## config.mk

```make
export PLATFORM = ihp-sg13g2
export DESIGN_NAME = store_buffer
export DESIGN_NICKNAME = d
export VERILOG_FILES = /design/src/rtl/store_buffer.sv
export SDC_FILE = /design/constraint.sdc
export NUM_CORES = 1
export LEC_CHECK = 0
export BUFFER_PORTS_ARGS = -buffer_cell sg13g2_buf_4
export CAP_MARGIN = 15
export CORE_AREA = 22 22 210 353
export CTS_CLUSTER_DIAMETER = 200
export DETAILED_ROUTE_END_ITERATION = 8
export DIE_AREA = 0 0 232 375
export HOLD_SLACK_MARGIN = 0.03
export PLACE_DENSITY = 0.75
export SYNTH_ARGS = -nofsm -noshare
export SYNTH_HDL_FRONTEND = slang
export SYNTH_SLANG_ARGS = --single-unit
```

## constraint.sdc

```tcl
create_clock -name clk -period 2.3 [get_ports clk]
set_clock_uncertainty 0.05 [all_clocks]
set_input_delay 0 -clock clk [delete_from_list [all_inputs] [get_ports clk]]
set_output_delay 0 -clock clk [all_outputs]
set_load 0.03 [all_outputs]
```

## src/rtl/store_buffer.sv

```systemverilog
// rtl/store_buffer.sv - posted-write store buffer with in-order bus drain and load forwarding
module store_buffer #(
  parameter int DEPTH  = 4,
  parameter int DATA_W = 32
) (
  input  logic                         clk,
  input  logic                         rst,
  input  logic                         we_mem_out,
  input  logic [DATA_W-1:0]            data_addr,
  input  logic [DATA_W-1:0]            write_data,
  output logic                         stall,
  input  logic [DATA_W-1:0]            rd_addr,
  output logic                         fwd_hit,
  output logic [DATA_W-1:0]            fwd_data,
  output logic                         bus_valid,
  output logic [DATA_W-1:0]            bus_addr,
  output logic [DATA_W-1:0]            bus_data,
  input  logic                         bus_ready,
  output logic [$clog2(DEPTH+1)-1:0]   count,
  output logic                         empty
);

  localparam int PW = $clog2(DEPTH);
  localparam int CW = $clog2(DEPTH+1);
  localparam logic [CW-1:0] FULL = CW'(DEPTH);

  logic [DATA_W-1:0] addr_q [DEPTH];
  logic [DATA_W-1:0] data_q [DEPTH];
  logic [DEPTH-1:0]  valid_q;
  logic [PW-1:0]     wp_q, wp_d;
  logic [PW-1:0]     rp_q, rp_d;
  logic [CW-1:0]     count_q, count_d;
  logic              push, pop;
  logic [PW-1:0]     fwd_idx;

  assign stall     = (count_q == FULL);
  assign bus_valid = (count_q != '0);
  assign bus_addr  = addr_q[rp_q];
  assign bus_data  = data_q[rp_q];
  assign count     = count_q;
  assign empty     = (count_q == '0);

  assign push = we_mem_out && !stall;
  assign pop  = bus_valid && bus_ready;

  always_comb begin
    wp_d    = push ? wp_q + 1'b1 : wp_q;
    rp_d    = pop  ? rp_q + 1'b1 : rp_q;
    count_d = count_q;
    case ({push, pop})
      2'b10:   count_d = count_q + 1'b1;
      2'b01:   count_d = count_q - 1'b1;
      default: count_d = count_q;
    endcase
  end

  always_ff @(posedge clk or negedge rst) begin
    if (!rst) begin
      for (int i = 0; i < DEPTH; i++) begin
        addr_q[i] <= '0;
        data_q[i] <= '0;
      end
      valid_q <= '0;
      wp_q    <= '0;
      rp_q    <= '0;
      count_q <= '0;
    end else begin
      // a push never targets the popped slot: full blocks push, empty blocks pop
      if (pop) begin
        valid_q[rp_q] <= 1'b0;
      end
      if (push) begin
        addr_q[wp_q]  <= data_addr;
        data_q[wp_q]  <= write_data;
        valid_q[wp_q] <= 1'b1;
      end
      wp_q    <= wp_d;
      rp_q    <= rp_d;
      count_q <= count_d;
    end
  end

  // walk oldest to youngest so the last match left standing is the newest store
  always_comb begin
    fwd_hit  = 1'b0;
    fwd_data = '0;
    fwd_idx  = rp_q;
    for (int k = 0; k < DEPTH; k++) begin
      fwd_idx = rp_q + PW'(k);
      if (valid_q[fwd_idx] && (addr_q[fwd_idx][DATA_W-1:2] == rd_addr[DATA_W-1:2])) begin
        fwd_hit  = 1'b1;
        fwd_data = data_q[fwd_idx];
      end
    end
  end

endmodule
```

Word level (Yosys, flattened, before mapping). Cells that the tools add are included.

Word-level logic and storage cells: 110. Register bits: 267. Output and inout port bits: 103. Memory bits (writable): 0. Bits in read-only memories: 0. Memories kept: 0. Bits of input ports: 100. Latch bits: 0.

$lt $le $gt $ge: 13. Shift-type cells: 0. Bitwise operators: 8. Multiplexer cells: 51. Div/mod/pow operators: 0. $mul: 0. $add $sub $neg: 6. Reductions and logical operators: 13. Eq/ne operators: 7.

Operators by type and width (number): $mux 32 (21); $bmux 32 s2 (8); $bwmux 128 (2); $eq 30x30->1 (4); $demux 32 s2 (1); $ge 3x3->1 const B (5); $lt 2x3->1 const B (5); $not 2->3 (5); $mux 1 (10); $logic_and 1x1->1 (9); $bmux 1 s2 (4); $mux 4 (2); $pmux 3 s2 (1); $add 2x1->2 const B (2); $add 2x2->2 const B (2); $and 4x4->4 (1); $demux 1 s2 (2); $ge 2x1->1 const B (2); $not 4->4 (1); $or 4x4->4 (1); $add 3x1->3 const B (1); $eq 3x3->1 const B (1); $logic_not 3->1 (1); $lt 3x1->1 const B (1); other kinds (6) (6).

Logic depth before layout (Yosys ltp).
Depth after elaboration: 10. Mapped depth: 16. Mapped depth without buffers: 9.

Worst setup path before layout. No wires, ideal clock.

Path type: reg-to-output. Start point: register rp_q[1]. End point: output port fwd_data[0]. Slack: 0.197 ns. Required time: 2.250 ns. Path buffers: 5. Arrival: 2.053 ns. Cell stages (with the launch flop): 15. Cells stage by stage: dfrbpq_1 -> buf_16 -> buf_16 -> buf_16 -> mux4_1 -> xnor2_1 -> nor2_2 -> nand4_1 -> or4_1 -> nor4_2 -> nor2b_2 -> buf_8 -> buf_16 -> a221oi_1 -> nor4_2.

Cells in the longest elaborated chain, start to end: 10. Elaborated cells on any way between the ends: 51. Classes of those cells: 3 x add/sub; 4 x eq/ne; 36 x mux; 4 x bitwise; 4 x reduce/logical.

Ends and longest elaborated chain: from (decl) (line 31) `logic [PW-1:0] rp_q, rp_d;`; from (signal assigned) (line 78) `rp_q <= rp_d;`; $not 2->3; $bmux 32 s2; $mux 32 (2 in a row); named net bus_addr[10] (line 16) `output logic [DATA_W-1:0] bus_addr,`; $eq 30x30->1 (line 90) `if (valid_q[fwd_idx] && (addr_q[fwd_idx][DATA_W-1:2] == rd_addr[DATA_W-1:2])) begin`; $logic_and 1x1->1 (line 90); $mux 32 (4 in a row) (line 90); to (decl) (line 14) `output logic [DATA_W-1:0] fwd_data,`.

The timed path passes the listed nets, and every way through them passes these cells. The select of a mux whose other input is x is not followed.

Worst setup path in the final report.
Start point: register rp_q[1]. End point: output port fwd_data[15].

Cells in the longest elaborated chain, start to end: 10. Elaborated cells on any way between the ends: 51. Classes of those cells: 3 x add/sub; 4 x eq/ne; 36 x mux; 4 x bitwise; 4 x reduce/logical.

Ends and longest elaborated chain (line): $add 2x1->2 or $not 2->3 (tied branches) (89, 90, 92); $not 2->3 (not written as such) or $bmux 32 s2 (tied branches) (90, 92); $bmux 32 s2 or $mux 32 (tied branches) (90); $mux 32 (not written as such) (90); $mux 32 (not written as such) or $eq 30x30->1 (tied branches) (90); $eq 30x30->1 or $logic_and 1x1->1 (tied branches) (90); $logic_and 1x1->1 or $mux 32 (tied branches) (90); $mux 32 (2 in a row) (90); $mux 32 * (90).

Every way passes the cells marked *; elsewhere a longest branch is shown, timed or not. The select of a mux whose other input is x is not followed.

==> metrics <==
number of synthesized register bits=267; unrepaired setup endpoints after global routing=true; initial antenna violation count=0; post-synthesis simple-gate area fraction=11.4%; cts bufs inserted=43; Overflow after GRT=0; top fanout value on the critical path=7; CP most frequent cell=nor4_2; Hold WC Path Type=primary input to asynchronous set/reset pin; Internal=21.2 mW; first-pass GRT wire length=123000 um; Fin Hold WS=0.114 ns; Sequential Power Share=35.3%; Rel. slew slack=81.4%; failing checks=negative setup slack; maximum vdd drop=23.2 mV; DPL Wire Length=66200 um; P per Cell Area=756 nW/um2; clock sink count=267; critical path's slowest cell=nand4_1; f_max=0.342 GHz; total number of vias=15300; post-synthesis xor/xnor area fraction=4.12%; register area share after synthesis=39.1%; clock transition at the registers of the reported paths=0.03 ns; CTS tree=done; Setup-failing EPs final=33; status=finished, violations left; drt drc=0; reg-to-reg startpoint=count[0]$_DFFE_PN0P_; GP Congestion=0.760; CP Cell Sequence=buf_8 > buf_16 > buf_16 > mux4_1 > xnor2_1 > nand4_1 > nor4_2 > o21ai_1 > nor4_2 > nor2b_2 > buf_8 > buf_2 > a221oi_1 > nor4_2 > buf_4; syn nets=1693; wirelength, routed=82700 um; # H-tree levels=3; Layout Area Growth over Synthesis=24.3%; prevailing post-synth register cell=dfrbpq_1; vias in the first global route=15500; core area=61700 um2; Clock Power Share=14.7%; fin area=41600 um2; number of synthesis warnings=1; initial core utilization=54.2%; # IOs=203; share of the core filled with cells=67.4%; GR Util All Layers=12.5%; PnR worst setup slack=-0.621 ns; synthesized area per cell=21.0 um2; first-pass iteration count of the detailed router=5; worst setup path endpoint=fwd_data[15]; largest family of logic cells by synthesized area=multiplexers; Root Buffer=buf_16; die area=87000 um2; commonest non-fill, non-tap cells in the layout=mux2_1, buf_1, dfrbpq_1; fin nets=2257; Setup CP Type=flip-flop to output port; Sw Ratio=32.6%; area after detailed placement=37800 um2; Synth Cell Area=33500 um2; Lkg Pwr=1660 nW; mux contribution to synthesized area=32.7%; Worst Max-Slew Pin Slew=0.466 ns; Tmin final=2.92 ns; critical path capture point type=output port; die width=232 um; most common cell after layout, fill and taps aside=mux2_1; Max stage delay on crit path=0.34 ns; Critical Path Start=rp_q[1]$_DFFE_PN0P_; Iteration-0 DRC Markers=1156; Mapped Cells=1593; Die Ht=375 um; largest net degree at the start of global routing=9; num rows=87; FF-to-FF path depth=8; reg2reg setup slack=0.41 ns; Routed Antenna Nets=0; Max Slew Vio Count=0; Final Power=31.4 mW; tap cell count=0; critical path arrival=2.87 ns; maxcap violations=0; max-fanout violation count=0; reported net switching power=10.2 mW; FF-to-FF End=data_q[72]$_DFFE_PN0P_; crit start category=flip-flop; fraction of layout cells with a size suffix above 1=19.7%; worst-skew pair later-pin latency=0.27 ns; Port Buffers=200; fin crit share=127%; Yosys cell types=40; Clock Tree Buf Depth=3; post-synthesis compound-gate area fraction=5.10%; Comb pwr share=50.0%; Crit path required time=2.25 ns; Fin. Hold Viols=0; Antenna Cells=0; via/cell ratio=7.09; WL per Instance=38.2 um
==> worst min path at each step <==
stage,end,cells past startpoint,from
floorplan,addr_q[0]$_DFFE_PN0P_,0,rst
global placement,addr_q[106]$_DFFE_PN0P_,3,data_addr[10]
detailed placement,addr_q[106]$_DFFE_PN0P_,3,data_addr[10]
CTS,rp_q[1]$_DFFE_PN0P_,2,rst
global route,addr_q[54]$_DFFE_PN0P_,2,rst
finish,data_q[122]$_DFFE_PN0P_,2,rst
==> power by group through the flow <==
stage	logic [mW]	registers, mW	clock network, mW
after floorplan	10.7	10.4	0
final	15.7	11.1	4.63
after detailed placement	15.2	11.1	0
after global routing	16.6	11.3	4.82
after CTS	15.5	11.1	4.65
after global placement	15.0	11.0	0
==> kinds of logic (layout without fill, tap and decap cells) <==
family          Yosys count  count (layout)
mux                     495             495
simple gates            368             368
flops                   267             267
buf+inv                 212             781
compound gates          156             156
xor+xnor                 95              95
==> critical path, delay by kind of cell (launching register included) <==
family / cells / cell delay (ns)
AND/OR/NAND/NOR: 5 / 1.14
flip-flops: 1 / 0.19
multiplexers: 1 / 0.28
XOR/XNOR: 1 / 0.15
buffers and inverters: 6 / 0.60
AO/OA/AOI/OAI: 2 / 0.24
==> through the flow <==
stage	setup slack (ns)	setup TNS [ns]	std cells
CTS	-0.704	-20.84	2159
floorplan	0.197	0	1593
detailed placement	-0.561	-15.70	2027
finish	-0.621	-16.83	2162
global placement	-0.565	-16.14	2026
global route	-0.785	-23.02	2162
==> state kept, by name, summed over array words and instances, names as in the netlist <==
| signal | flops |
|---|---|
| count | 3 |
| rp_q | 2 |
| valid_q | 4 |
| wp_q | 2 |
| addr_q | 128 |
| data_q | 128 |
==> layer usage <==
metal	global-route usage, %	vias to the layer above	part of all wire, %	wire length [um]
Metal3	16.5	712	38	31800
Metal4	2.90	40	9.7	8000
Metal1	-	7303	-	-
Metal2	32.6	7264	52	42800
Metal5	0	-	0.16	135
==> area by class of cell <==
class,count,area [um2]
sequential,267,13100
timing repair buffer,697,8120
fill,2659,20100
multi-input combinational,1114,17900
inverter,34,205
clock buffer,50,2270
==> timing repair <==
| action | 4_1_cts | 5_1_grt |
|---|---|---|
| hold endpoints to repair | 262 | 0 |
| setup buffers | 17 | 3 |
| pin swaps | 23 | 25 |
| gates resized for setup | 24 | 15 |
| endpoints found under the setup margin | 41 | 41 |
| hold buffers | 66 | 0 |
==> synthesized netlist by cell type, types with 14 or more instances <==
cell	number	area share (%)
a21oi_1	27	0.73
a221oi_1	45	2.0
a22oi_1	16	0.52
and2_1	49	1.3
buf_1	100	2.2
buf_16	14	1.9
buf_2	30	0.81
buf_8	21	1.5
dfrbpq_1	267	39
inv_1	31	0.50
mux2_1	388	21
mux4_1	98	11
nand2_1	25	0.54
nand2b_1	46	1.2
nand3_1	20	0.54
nand4_1	24	0.78
nor2_1	43	0.93
nor2b_1	68	1.8
nor3_1	14	0.38
nor4_2	36	2.3
o21ai_1	64	1.7
xnor2_1	85	3.7
(Power assumes the default switching activity.)
